`src/rtl/sd_cmd_tx_if.sv`:
```
// -----------------------------------------------------------------------------
// sd_cmd_tx_if
// Handshake/bus bundle between the SD command sequencer and sd_cmd_tx.
// Signal names are prefixed from the serializer's point of view.
//   i_bit_ce     : one-cycle SD bit strobe
//   i_start      : request to send a frame (sampled only while idle)
//   i_cmd_index  : 6-bit command index, captured at accept
//   i_arg        : 32-bit command argument, captured at accept
//   o_cmd_out    : serial CMD bit (registered)
//   o_cmd_oe     : CMD line driver enable (registered)
//   o_busy       : frame accepted and not yet complete
//   o_done       : one-cycle pulse when the frame completes
// Modports: master = sequencer side, slave = serializer side.
// -----------------------------------------------------------------------------
interface sd_cmd_tx_if;
    logic        i_bit_ce;
    logic        i_start;
    logic [5:0]  i_cmd_index;
    logic [31:0] i_arg;
    logic        o_cmd_out;
    logic        o_cmd_oe;
    logic        o_busy;
    logic        o_done;

    modport master (
        output i_bit_ce, i_start, i_cmd_index, i_arg,
        input  o_cmd_out, o_cmd_oe, o_busy, o_done
    );

    modport slave (
        input  i_bit_ce, i_start, i_cmd_index, i_arg,
        output o_cmd_out, o_cmd_oe, o_busy, o_done
    );
endinterface

```
`src/rtl/sd_cmd_tx.sv`:
```
// -----------------------------------------------------------------------------
// sd_cmd_tx
// Serializes a 48-bit SD command frame onto the CMD line, MSB first, one bit
// per bit strobe: start bit, transmission bit, index, argument, CRC7, end bit.
// The first 40 bits also feed the CRC7 stage, whose result is appended.
// Ports:
//   i_clk : system clock, all state changes on the rising edge
//   i_rst : synchronous active-high reset
//   bus   : sd_cmd_tx_if.slave (bit strobe, start, index, argument in;
//           cmd_out, cmd_oe, busy, done out)
// -----------------------------------------------------------------------------
module sd_cmd_tx (
    input  logic          i_clk,
    input  logic          i_rst,
    sd_cmd_tx_if.slave    bus
);
    typedef enum logic [2:0] {StIdle, StHdr, StCrc, StEnd, StFin} state_e;

    state_e      r_state;
    logic [39:0] r_shift;
    logic [6:0]  r_crc_sr;
    logic [5:0]  r_cnt;
    logic        r_cmd_out;
    logic        r_cmd_oe;
    logic        r_busy;
    logic        r_done;

    // CRC7 stage (x^7 + x^3 + 1) and its control signals.
    logic [6:0]  r_crc;
    logic        w_accept;
    logic        w_crc_rst;
    logic        w_crc_en;
    logic        w_crc_data;
    logic        w_crc_fb;

    // The done cycle is excluded so a held start is taken one cycle later.
    assign w_accept   = bus.i_start && (r_state == StIdle) && !r_done;
    assign w_crc_rst  = w_accept;
    assign w_crc_en   = (r_state == StHdr) && bus.i_bit_ce;
    assign w_crc_data = r_shift[39];
    assign w_crc_fb   = w_crc_data ^ r_crc[6];

    always_ff @(posedge i_clk) begin
        if (i_rst || w_crc_rst) begin
            r_crc <= 7'd0;
        end else if (w_crc_en) begin
            r_crc <= {r_crc[5:0], 1'b0} ^ ({7{w_crc_fb}} & 7'h09);
        end
    end

    always_ff @(posedge i_clk) begin
        if (i_rst) begin
            r_state   <= StIdle;
            r_shift   <= 40'd0;
            r_crc_sr  <= 7'd0;
            r_cnt     <= 6'd0;
            r_cmd_out <= 1'b1;
            r_cmd_oe  <= 1'b0;
            r_busy    <= 1'b0;
            r_done    <= 1'b0;
        end else begin
            r_done <= 1'b0;
            unique case (r_state)
                StIdle: begin
                    // A strobe coinciding with accept is deliberately unused.
                    if (w_accept) begin
                        r_shift <= {2'b01, bus.i_cmd_index, bus.i_arg};
                        r_cnt   <= 6'd0;
                        r_busy  <= 1'b1;
                        r_state <= StHdr;
                    end
                end
                StHdr: begin
                    if (bus.i_bit_ce) begin
                        r_cmd_out <= r_shift[39];
                        r_cmd_oe  <= 1'b1;
                        r_shift   <= {r_shift[38:0], 1'b0};
                        if (r_cnt == 6'd39) begin
                            r_cnt   <= 6'd0;
                            r_state <= StCrc;
                        end else begin
                            r_cnt <= r_cnt + 6'd1;
                        end
                    end
                end
                StCrc: begin
                    if (bus.i_bit_ce) begin
                        // CRC settled on the last header strobe; snapshot it now.
                        if (r_cnt == 6'd0) begin
                            r_cmd_out <= r_crc[6];
                            r_crc_sr  <= {r_crc[5:0], 1'b0};
                        end else begin
                            r_cmd_out <= r_crc_sr[6];
                            r_crc_sr  <= {r_crc_sr[5:0], 1'b0};
                        end
                        if (r_cnt == 6'd6) begin
                            r_cnt   <= 6'd0;
                            r_state <= StEnd;
                        end else begin
                            r_cnt <= r_cnt + 6'd1;
                        end
                    end
                end
                StEnd: begin
                    if (bus.i_bit_ce) begin
                        r_cmd_out <= 1'b1;
                        r_state   <= StFin;
                    end
                end
                StFin: begin
                    // This strobe closes the end-bit period.
                    if (bus.i_bit_ce) begin
                        r_cmd_out <= 1'b1;
                        r_cmd_oe  <= 1'b0;
                        r_busy    <= 1'b0;
                        r_done    <= 1'b1;
                        r_state   <= StIdle;
                    end
                end
                default: r_state <= StIdle;
            endcase
        end
    end

    assign bus.o_cmd_out = r_cmd_out;
    assign bus.o_cmd_oe  = r_cmd_oe;
    assign bus.o_busy    = r_busy;
    assign bus.o_done    = r_done;
endmodule

```
`src/flat_wrapper.sv`:
```
// flat-port wrapper written by rule: the top's interface ports become plain ports
module sd_cmd_tx_flat 
  (i_clk, i_rst, bus_i_bit_ce, bus_i_start, bus_i_cmd_index, bus_i_arg, bus_o_cmd_out, bus_o_cmd_oe, bus_o_busy, bus_o_done);
  sd_cmd_tx_if bus_i ();
  input  logic i_clk;
  input  logic i_rst;
  input wire logic [$bits(bus_i.i_bit_ce)-1:0] bus_i_bit_ce;
  input wire logic [$bits(bus_i.i_start)-1:0] bus_i_start;
  input wire logic [$bits(bus_i.i_cmd_index)-1:0] bus_i_cmd_index;
  input wire logic [$bits(bus_i.i_arg)-1:0] bus_i_arg;
  output wire logic [$bits(bus_i.o_cmd_out)-1:0] bus_o_cmd_out;
  output wire logic [$bits(bus_i.o_cmd_oe)-1:0] bus_o_cmd_oe;
  output wire logic [$bits(bus_i.o_busy)-1:0] bus_o_busy;
  output wire logic [$bits(bus_i.o_done)-1:0] bus_o_done;
  assign bus_i.i_bit_ce = bus_i_bit_ce;
  assign bus_i.i_start = bus_i_start;
  assign bus_i.i_cmd_index = bus_i_cmd_index;
  assign bus_i.i_arg = bus_i_arg;
  assign bus_o_cmd_out = bus_i.o_cmd_out;
  assign bus_o_cmd_oe = bus_i.o_cmd_oe;
  assign bus_o_busy = bus_i.o_busy;
  assign bus_o_done = bus_i.o_done;
  sd_cmd_tx u_core (.i_clk(i_clk), .i_rst(i_rst), .bus(bus_i));
endmodule
```
`config.mk`:
```
export PLATFORM = ihp-sg13g2
export DESIGN_NAME = sd_cmd_tx_flat
export DESIGN_NICKNAME = d
export VERILOG_FILES = /design/src/rtl/sd_cmd_tx_if.sv /design/src/rtl/sd_cmd_tx.sv /design/src/flat_wrapper.sv
export SDC_FILE = /design/constraint.sdc
export NUM_CORES = 1
export LEC_CHECK = 0
export BUFFER_PORTS_ARGS = -buffer_cell sg13g2_buf_4
export CELL_PAD_IN_SITES_DETAIL_PLACEMENT = 1
export CELL_PAD_IN_SITES_GLOBAL_PLACEMENT = 2
export CORE_ASPECT_RATIO = 1.25
export CORE_MARGIN = 24
export CORE_UTILIZATION = 40
export CTS_BUF_LIST = sg13g2_buf_8
export CTS_CLUSTER_DIAMETER = 100
export DETAILED_ROUTE_END_ITERATION = 8
export PLACE_DENSITY_LB_ADDON = 0.08
export SYNTH_ARGS = -nofsm -noshare
export SYNTH_HDL_FRONTEND = slang
export SYNTH_SLANG_ARGS = --single-unit
export TNS_END_PERCENT = 10
```
`constraint.sdc`:
```
create_clock -name i_clk -period 1.5 [get_ports i_clk]
set_clock_uncertainty 0.1 [all_clocks]
set_input_delay 0.075 -clock i_clk [delete_from_list [all_inputs] [get_ports i_clk]]
set_output_delay 0.075 -clock i_clk [all_outputs]
set_load 0.02 [all_outputs]
```
## Word-level counts from Yosys, hierarchy flattened

Cells that the tools add are included.

- Register bits: 67
- Word-level logic and storage cells: 76

- $add $sub $neg: 1
- Equal/unequal tests: 14
- Muxes and demuxes: 28
- Bitwise gates (word level): 3
- Reductions and logical operators: 21

Operator list:

| operator | number |
|---|---|
| 40-bit 2-to-1 mux | 2 |
| 40-bit one-hot mux with 2 select lines | 1 |
| 6-bit 2-to-1 mux | 5 |
| 3-bit 2-to-1 mux | 7 |
| 6-bit one-hot mux with 3 select lines | 1 |
| 3-bit one-hot mux with 5 select lines | 1 |
| 2-bit != test (second input constant) | 5 |
| 3-bit AND reduction | 3 |
| 4-bit AND reduction | 2 |
| 1-bit 2-to-1 mux | 7 |
| 7-bit 2-to-1 mux | 1 |
| 7-bit AND reduction | 1 |
| 7-bit by 4-bit XOR with 7-bit output | 1 |
| 6-bit by 1-bit adder with 6-bit output (second input constant) | 1 |
| 3-bit by 2-bit equality test with 1-bit output (second input constant) | 2 |
| 6-bit by 3-bit equality test with 1-bit output (second input constant) | 1 |
| 6-bit equality test (second input constant) | 1 |
| 6-bit zero test | 1 |
| 2-bit by 1-bit != test with 1-bit output (second input constant) | 3 |
| 2-bit nonzero test | 3 |
| 3-bit nonzero test | 2 |
| 1-bit one-hot mux with 2 select lines | 2 |
| 2-bit OR reduction | 2 |
| 3-bit by 1-bit equality test with 1-bit output (second input constant) | 1 |
| other kinds (9) | 11 |

## Longest topological paths before layout

Gate-level depths: netlist (run 1).

- Depth in word-level cells: 5
- Mapped depth: 9
- Gate-level depth less buffers: 5

## Least setup slack after synthesis (run 1)

Ideal clock, no wire load.

- Path type: register to register
- Start point: register u_core.r_done, in the netlist u_core.bus.o_done
- End point: register u_core.r_shift[27]
- Library setup time: 0.127 ns
- Data arrival time: 0.942 ns
- Required time: 1.273 ns
- Setup slack: 0.331 ns
- Stages on the path, launching flop included: 9
- Path buffers: 3
- Path through: dfrbpq_1 nand2b_1 nor3_2 or2_1 buf_8 buf_8 buf_16 nor2_2 nor3_2

- Word-level cells in the longest chain between the ends: 4

RTL lines:

| element | line | source |
|---|---|---|
| start: declaration | sd_cmd_tx.sv:26 | `logic r_done;` |
| start signal: assignment | sd_cmd_tx.sv:60 | `r_done <= 1'b0;` |
| start signal: assignment | sd_cmd_tx.sv:62 | `r_done <= 1'b0;` |
| start signal: assignment | sd_cmd_tx.sv:116 | `r_done <= 1'b1;` |
| 1-bit zero test | sd_cmd_tx.sv:37 | `assign w_accept = bus.i_start && (r_state == StIdle) && !r_done;` |
| 1-bit logical AND | sd_cmd_tx.sv:37 |  |
| 2-bit by 1-bit != test with 1-bit output (no line) | -- |  |
| 3-bit AND reduction (no line) | -- |  |
| end signal: assignment | sd_cmd_tx.sv:67 | `r_shift <= {2'b01, bus.i_cmd_index, bus.i_arg};` |
| end signal: assignment | sd_cmd_tx.sv:77 | `r_shift <= {r_shift[38:0], 1'b0};` |
| end: declaration | sd_cmd_tx.sv:20 | `logic [39:0] r_shift;` |

No other way between the ends.
A chain may end at the register's enable or synchronous reset.

## Final worst setup path (run 1)

- Start point: input port bus_i_bit_ce
- End point: register u_core.r_shift[18]

- Word-level cells in the longest chain between the ends: 2

RTL lines:

| element | line | source |
|---|---|---|
| start: declaration | flat_wrapper.sv:7 | `input wire logic [$bits(bus_i.i_bit_ce)-1:0] bus_i_bit_ce;` |
| 2-bit != test (no line) | -- |  |
| 3-bit AND reduction (no line) | -- |  |

No other way between the ends.

==> impl_results.md, run 1 <==
* Vias at 2,949
* Nets at 577
* Main combinational cell family by area after synthesis: simple AND/OR/NAND/NOR gates
* CP required at 1.49 ns
* Final setup violation count at 0
* CP Class: primary input to flip-flop
* Port Buffers at 45
* Drt first-iter violations at 158
* Worst reg-to-reg setup slack at 0.13 ns
* Max transition margin at 89.6%
* Crit share post-route at 92.1%
* Worst Reg-to-Reg Cells at 7
* Clock Tree Buf Depth at 2
* Root buffer cell: buf_8
* Fmax at 0.724 GHz
* Initial antenna violation count at 0
* Critical Path AT at 1.38 ns
* ANT nets after route at 0
* Num ports at 46
* Hold Crit Class: primary input to flip-flop
* DR pass1 iterations at 4
* Hold violation total from the final report at 0
* Peak supply drop at 5580 uV
* Mapped Area at 6710 um2
* Via/cell ratio at 5.39
* Status: finished, violations left
* Share of cells above drive strength 1 at 18.1%
* R2r startpoint: u_core.r_state[1]
* Hold endpoint: u_core.r_shift[22]
* Die Y at 193 um
* Placed inst area at 7780 um2
* Metal2 GRT Util at 16.8%
* Placed insts at 513
* Worst hold path depth at 4
* Routed WL per cell at 24.0 um
* RR Endpoint: u_core.r_cnt[1]
* First-pass GRT wire length at 21.3 mm
* Antenna Cells at 0
* Final worst setup slack at 0.118 ns
* PwrDens at 626 nW/um2
* Die W at 164 um
* Starting density of the core at 41.5%
* Mux cell area share after synthesis at 11.9%
* H-Tree Depth at 4
* Critical Path Fanout Max at 8
* Final Max Tran Viols at 0
* Detailed Place HPWL at 10.3 mm
* Number of global-route vias before repair at 3,268
* Startpoint types: primary input
* Fin cells at 547
* CTS tree: built
* Max-cap violations at 0
* Hold Path Origin: bus_i_arg[22]
* GR Util Metal3 at 8.53%
* Synthesized-area fraction occupied by xor and xnor cells at 1.30%
* Setup Slack @ Placement at 0.0837 ns
* Core Area at 16,200 um2
* Pins over their fanout limit at 1
* Tap cells at 0
* Worst-margin pin slew at 0.262 ns
* Total negative slack at 0 ns
* Largest net degree at the start of global routing at 17
* Metal4 global-route usage at 0%
* Final instance area at 8320 um2
* P&R area growth vs syn at 24.0%
* Flops & latches, synth at 66
* TritonCTS Buffers at 17
* Syn Area/Cell at 17.1 um2
* Fin crit period at 1.38 ns
* RSZ-0062 raised after global routing: false
* Synthesized-area fraction occupied by and/or/nand/nor cells at 28.4%
* GP Congestion at 0.463
* WL final at 13.1 mm
* Yosys warns at 1
* Total GRT Usage at 6.10%
* Total clock sinks at 66
* Gr busiest metal: Metal2
* Clock latency at the later pin of the worst-skew pair at 0.23 ns
* DRC at 0
* Synth top area share at 48.2%
* Top post-synthesis cells by area: dfrbpq_1, mux2_1, nor2_1
* Mapped Cells at 393
* Failing checks: fanout limit
* CP endpoint kind: flip-flop
* Unique masters post-synth at 34
* Die footprint at 31,600 um2
* Post-synth top flop: dfrbpq_1
* Seq/Total Area, Yosys at 48.2%
* Leak Pwr at 0.489 uW
* Post-synth top area cell: dfrbpq_1
* Rows at 37
* Compound-cell area share of the yosys netlist at 4.27%
* Remaining Overflow, GRT at 0
* Clock slew at reported path FFs at 0.03 ns
==> final cells by class <==
cell class,count,area (um2)
fill,1100,7860
sequential,66,3240
multi-input combinational,295,3080
timing repair buffer,85,1020
tie,66,479
clock buffer,17,401
clock inverter,14,76.2
inverter,4,21.8
==> cells in the mapped netlist (2+ instances only) <==
master,instances
nor2_1,94
dfrbpq_1,66
mux2_1,44
nor3_1,39
nand2_1,21
a21oi_1,18
buf_1,13
nor2_2,11
nor3_2,11
and2_1,7
nand3_1,7
buf_8,6
nand2b_1,6
xnor2_1,5
buf_4,4
inv_1,4
o21ai_1,4
or2_1,4
a22oi_1,3
buf_2,3
nand4_1,3
nor2b_1,3
a21o_1,2
a221oi_1,2
and3_1,2
nor2b_2,2
nor4_2,2
==> routing by layer <==
| metal | routed length, um | part of all wire [%] |
|---|---|---|
| Metal4 | 199 | 1.5 |
| Metal3 | 5120 | 39 |
| Metal5 | 0 | 0 |
| Metal2 | 7830 | 60 |
==> state kept, by name (all words and copies together) (netlist names) <==
| register | cells |
|---|---|
| u_core.r_shift | 40 |
| u_core.r_cnt | 6 |
| u_core.r_state | 3 |
| u_core.r_crc | 7 |
| u_core.bus.o_cmd_out | 1 |
| u_core.bus.o_busy | 1 |
| u_core.bus.o_cmd_oe | 1 |
| u_core.r_crc_sr | 6 |
| u_core.bus.o_done | 1 |
==> power breakdown <==
group          internal, uW  total, uW  switching, uW
Sequential             2700       2790           93.5
Clock                   851       1390            535
Combinational           509       1030            518
==> through the flow <==
stage / utilization, % / power [uW] / hold WS [ns]
floorplan: - / 3610 / 0.0843
global placement: 48.1 / 3810 / 0.163
detailed placement: 48.1 / 3830 / 0.165
CTS: 51.4 / 5250 / 0.0160
global route: 51.4 / 5460 / 0.00855
finish: 51.4 / 5200 / 0.0274
==> worst max-delay path, stage by stage <==
cell	delay (ns)
dlygate4sd3_1	0.35
buf_4	0.10
nor2b_2	0.17
and2_1	0.15
or2_1	0.15
buf_8	0.11
buf_4	0.11
nor2_1	0.05
nor3_1	0.11
==> kinds of logic after synthesis <==
| family | Yosys count |
|---|---|
| flip-flops | 66 |
| multiplexers | 44 |
| buffers and inverters | 31 |
| other | 1 |
| AND/OR/NAND/NOR | 216 |
| XOR/XNOR | 6 |
| AO/OA/AOI/OAI | 29 |
==> worst max-delay path by stage <==
stage	startpoint	to	depth (start not counted)
final	bus_i_bit_ce	u_core.r_shift[18]	9
after global routing	u_core.r_state[2]	u_core.r_shift[9]	6
after global placement	u_core.r_state[1]	u_core.r_cnt[0]	6
after detailed placement	u_core.r_state[1]	u_core.r_cnt[1]	7
after floorplan	u_core.bus.o_done	u_core.r_shift[27]	8
after CTS	u_core.r_state[1]	u_core.r_cnt[1]	7
==> cell usage in the layout (no fill, tap or decap), drive strengths merged, types with 4 or more instances in the layout <==
| cell type | n |
|---|---|
| nand2 | 22 |
| o21ai | 4 |
| tiehi | 66 |
| xnor2 | 5 |
| dfrbpq | 66 |
| nor3 | 50 |
| mux2 | 44 |
| and2 | 7 |
| nand2b | 6 |
| a21oi | 18 |
| nor2 | 105 |
| nand3 | 7 |
| buf | 99 |
| nor2b | 5 |
| inv | 18 |
| or2 | 4 |
==> what timing repair did <==
| item | CTS | global route |
|---|---|---|
| endpoints found under the setup margin | 0 | 2 |
| setup buffers | 0 | 0 |
| gates resized for setup | 0 | 3 |
| hold buffers | 3 | 0 |
| hold endpoints to repair | 5 | 0 |
Note: power is estimated with default switching activity, not from simulation.
==> run 2, diff against run 1 <==
- clock period: 1.5 -> 1.35 ns (I/O delays scaled with it)
==> impl_results.md, run 2 (synthesized netlist as in run 1, its figures left out) <==
* Die Y at 193 um
* Detailed Place HPWL at 10.1 mm
* Max-cap violations at 0
* Initial antenna violation count at 0
* Die footprint at 31,600 um2
* CP startpoint: u_core.r_state[0]
* Fill count at 1,105
* Antenna Cells at 0
* Routed length on Metal3 at 4.91 mm
* Remaining Overflow, GRT at 0
* Routed WL per cell at 23.4 um
* Critical Path AT at 1.30 ns
* Final instance area at 8480 um2
* R2r startpoint: u_core.r_state[0]
* Largest net degree at the start of global routing at 17
* Fin crit period at 1.29 ns
* First-pass GRT wire length at 20.9 mm
* Rows at 37
* Final Max Tran Viols at 0
* Pins over their fanout limit at 1
* Worst reg-to-reg setup slack at 0.06 ns
* Drt first-iter violations at 147
* Hold endpoint: u_core.r_shift[5]
* Startpoint types: flip-flop
* Hold violation total from the final report at 0
* Root buffer cell: buf_8
* PwrDens at 692 nW/um2
* Vias at 2,940
* TritonCTS Buffers at 17
* RSZ-0062 raised after global routing: true
* Core Area at 16,200 um2
* Total clock sinks at 66
* Total negative slack at 0 ns
* WL final at 13.0 mm
* Number of global-route vias before repair at 3,185
* Final core utilization at 52.4%
* Metal4 routed wirelength at 108 um
* Starting density of the core at 41.5%
* ANT nets after route at 0
* Worst-margin pin slew at 0.290 ns
* P&R area growth vs syn at 26.5%
* Peak supply drop at 6660 uV
* Max reg flops at 40
* Hold Path Origin: bus_i_arg[5]
* Critical Path Fanout Max at 8
* CTS tree: built
* DRC at 0
* Most frequent cells in the layout: nor2_1, tiehi, dfrbpq_1, buf_4, mux2_1
* Biggest registers after layout: u_core.r_shift: 40 flops, u_core.r_crc: 7 flops
* Leak Pwr at 0.480 uW
* CP endpoint kind: flip-flop
* Via/cell ratio at 5.29
* Worst Reg-to-Reg Cells at 6
* Placed inst area at 7890 um2
* CP Class: flip-flop to flip-flop
* Crit share post-route at 95.7%
* DR pass1 iterations at 4
* CP required at 1.36 ns
* DRT Metal2 WL at 7.99 mm
* Clock latency at the later pin of the worst-skew pair at 0.23 ns
* Final setup violation count at 0
* Nets at 586
* Hold Crit Class: primary input to flip-flop
* Num ports at 46
* Most common cell after layout, fill and taps aside: nor2_1
* Failing checks: fanout limit
* Reg with most FFs: u_core.r_shift
* Max transition margin at 88.4%
* GP Congestion at 0.463
* Port Buffers at 45
* Tap cells at 0
* Clock slew at reported path FFs at 0.03 ns
* Placed insts at 519
* Clock Tree Buf Depth at 2
* Fin cells at 556
* RR Endpoint: u_core.r_shift[0]
* Fmax at 0.774 GHz
* Worst hold path depth at 4
* H-Tree Depth at 4
* Total GRT Usage at 5.91%
* Status: finished, violations left
* Die W at 164 um
* Share of cells above drive strength 1 at 20.3%
## run 2: changes by cell type in the layout (fill, tap and decap cells not counted), moves of 2 or more
cell    previous run  this run
buf_4             46        50
nor3_2            11        13
buf_2              5        10
buf_1             29        26
buf_8             19        22
nor3_1            39        37
## run 2: layer usage
layer   up-vias  share of wire (%)  track usage (%)
Metal1     1626                  -                -
Metal2     1288                 61             16.8
Metal3       26                 38             7.80
Metal4        0               0.83                0
Metal5        -                  0                0
## run 2: metrics by stage
stage / hold WS, ns / worst slack (ns) / total power [uW]
after detailed placement: 0.130 / 0.0268 / 4310
final: 0.0269 / 0.0574 / 5870
after CTS: 0.0157 / 0.0124 / 5890
after floorplan: 0.0768 / 0.181 / 4010
after global placement: 0.127 / 0.0276 / 4280
after global routing: 0.0134 / -0.0211 / 6140
## run 2: how the worst max path moves through the flow
stage	end	cells past startpoint	slack (ns)
final	u_core.r_shift[0]	6	0.06
after global routing	u_core.r_state[0]	5	-0.02
after CTS	u_core.r_cnt[0]	6	0.01
after detailed placement	u_core.r_cnt[0]	6	0.03
after global placement	u_core.r_cnt[0]	6	0.03
after floorplan	u_core.r_shift[27]	8	0.18
## run 2: layout make-up
cell class	count	area [um2]	area share, %
Multi-Input combinational cell	295	3100	36.5
Inverter	4	21.8	0.257
Clock buffer	17	401	4.73
Tie cell	66	479	5.65
Clock inverter	14	76.2	0.898
Sequential cell	66	3240	38.1
Timing Repair Buffer	94	1170	13.8
## run 2: what timing repair did
item,in CTS,in global routing
setup buffers,0,3
gates resized for setup,0,10
hold buffers,3,0
endpoints found under the hold margin,2,0
endpoints found under the setup margin,0,33
## run 2: power by group
part           switching, uW  internal (uW)  total, uW
registers               96.3           3000       3090
clock network            601            946       1550
logic                    591            640       1230
total                   1290           4580       5870
## run 2: critical path, stage by stage (launching register included)
cell and delay (ns):
dfrbpq_1 0.20, nor2b_2 0.18, nand2_2 0.09, buf_4 0.12
nand3_1 0.06, a21oi_1 0.05, dlygate4sd3_1 0.38
==> run 3, diff against run 2 <==
- CORE_UTILIZATION: 40 -> 37
- clock period: 1.35 -> 1.1 ns (I/O delays scaled with it)
==> impl_results.md, run 3 (synthesized netlist as in run 1, its figures left out) <==
* Status: finished, violations left
* Failing checks: fanout limit, setup timing
* CP Class: flip-flop to flip-flop
* DR pass1 iterations at 4
* Num ports at 46
* Max reg flops at 40
* Most common cell after layout, fill and taps aside: tiehi
* Pins over their fanout limit at 1
* Vias at 3,159
* Starting density of the core at 37.9%
* Crit share post-route at 108%
* Die Y at 199 um
* TritonCTS Buffers at 17
* Detailed Place HPWL at 10.8 mm
* Port Buffers at 45
* Tap cells at 0
* Startpoint types: flip-flop
* Critical Path AT at 1.19 ns
* Switching Fraction at 22.6%
* DRC at 0
* Antenna Cells at 0
* Worst-margin pin slew at 0.202 ns
* ANT nets after route at 0
* Critical Path Fanout Max at 5
* RR Endpoint: u_core.r_cnt[0]
* Share of cells above drive strength 1 at 36.3%
* WL final at 14.2 mm
* PwrDens at 805 nW/um2
* Register area at 3250 um2
* Largest net degree at the start of global routing at 17
* Clock Tree Buf Depth at 2
* Leak Pwr at 0.511 uW
* Final setup violation count at 35
* Initial antenna violation count at 0
* Final core utilization at 55.4%
* Clock Power Share at 23.9%
* Die footprint at 33,400 um2
* Reg with most FFs: u_core.r_shift
* Rows at 39
* CTS tree: built
* Hold endpoint: u_core.r_shift[37]
* H-Tree Depth at 4
* RSZ-0062 raised after global routing: true
* Via/cell ratio at 5.14
* Most frequent cells in the layout: tiehi, dfrbpq_1, nor2_2, nor2_1, buf_4
* Core Area at 17,700 um2
* Worst hold path depth at 4
* Fin crit period at 1.19 ns
* Hold Path Origin: bus_i_cmd_index[5]
* Hold Crit Class: primary input to flip-flop
* Switching power at 1780 uW
* Root buffer cell: buf_8
* Max transition margin at 92.0%
* Biggest registers after layout: u_core.r_shift: 40 flops, u_core.r_crc: 7 flops
* Total GRT Usage at 5.94%
* Final Max Tran Viols at 0
* Int Pwr at 6100 uW
* Remaining Overflow, GRT at 0
* Fmax at 0.844 GHz
* Hold violation total from the final report at 0
* Sequential share of power at 48.3%
* Routed WL per cell at 23.1 um
* P&R area growth vs syn at 46.0%
* CP required at 1.10 ns
* CP endpoint kind: flip-flop
* Clock slew at reported path FFs at 0.03 ns
* Total clock sinks at 66
* GP Congestion at 0.504
* R2r startpoint: u_core.r_state[0]
* Fill count at 1,173
* Peak supply drop at 12,300 uV
* Final worst setup slack at -0.0854 ns
* Clock latency at the later pin of the worst-skew pair at 0.23 ns
* Nets at 645
* Combinational share of power at 27.7%
* Total negative slack at -0.676 ns
* Worst reg-to-reg setup slack at -0.09 ns
* Number of global-route vias before repair at 3,528
* Setup Slack @ Placement at -0.143 ns
* Drt first-iter violations at 158
* First-pass GRT wire length at 22.6 mm
* Die W at 168 um
* Area of the multi-input gates at 3440 um2
* Worst Reg-to-Reg Cells at 7
* Max-cap violations at 0
## run 3: power groups by stage
stage	clock [uW]	sequential, uW	combinational, uW
2_1_floorplan	0	3800	1150
3_3_place_gp	0	3820	1780
3_5_place_dp	0	3830	1800
4_1_cts	1940	3810	2070
5_1_grt	2050	3840	2360
6_report	1890	3810	2190
## run 3: cell type report
cell class,count,area share [%]
Inverter,4,0.222
Clock buffer,17,4.09
Tie cell,66,4.89
Clock inverter,14,0.778
Sequential cell,66,33.1
Multi-Input combinational cell,295,35.1
Timing Repair Buffer,153,21.8
## run 3: worst max-delay path by stage
stage / start / endpoint / cells past startpoint
2_1_floorplan: u_core.r_state[2] / u_core.r_shift[27] / 8
5_1_grt: u_core.r_state[1] / u_core.r_cnt[0] / 5
3_3_place_gp: u_core.r_state[0] / u_core.r_cnt[0] / 6
4_1_cts: u_core.r_cnt[0] / u_core.r_state[0] / 7
3_5_place_dp: u_core.r_state[0] / u_core.r_cnt[0] / 6
6_report: u_core.r_state[0] / u_core.r_cnt[0] / 7
## run 3: timing repair
action	4_1_cts	5_1_grt
hold endpoints to repair	11	0
resized for setup	64	39
endpoints found under the setup margin	54	63
hold buffers	11	0
pin swaps	32	28
cloned	0	0
setup buffers	9	5
## run 3: per-stage QoR
stage          std cells  hold slack, ns  area, um2  power [uW]
2_1_floorplan        458          0.0643       7210        4950
3_3_place_gp         560           0.142       8490        5600
3_5_place_dp         560           0.145       8490        5640
4_1_cts              611         0.00200       9550        7820
5_1_grt              615         0.00517       9790        8240
6_report             615          0.0190       9790        7890
## run 3: worst max-delay path, stage by stage (launching register included)
cell      delay (ns)
dfrbpq_2        0.19
buf_8           0.08
xor2_1          0.11
a22oi_1         0.15
or2_1           0.16
buf_1           0.09
nand2_1         0.07
a21oi_2         0.08
## run 3: per-layer routing
metal   wire length [um]  part of all wire [%]  up-vias  GRT usage [%]
Metal2              8800                    62     1388           16.4
Metal3              5260                    37       22           8.31
Metal1                 -                     -     1749              -
Metal5                 0                     0        -              0
Metal4               159                   1.1        0              0
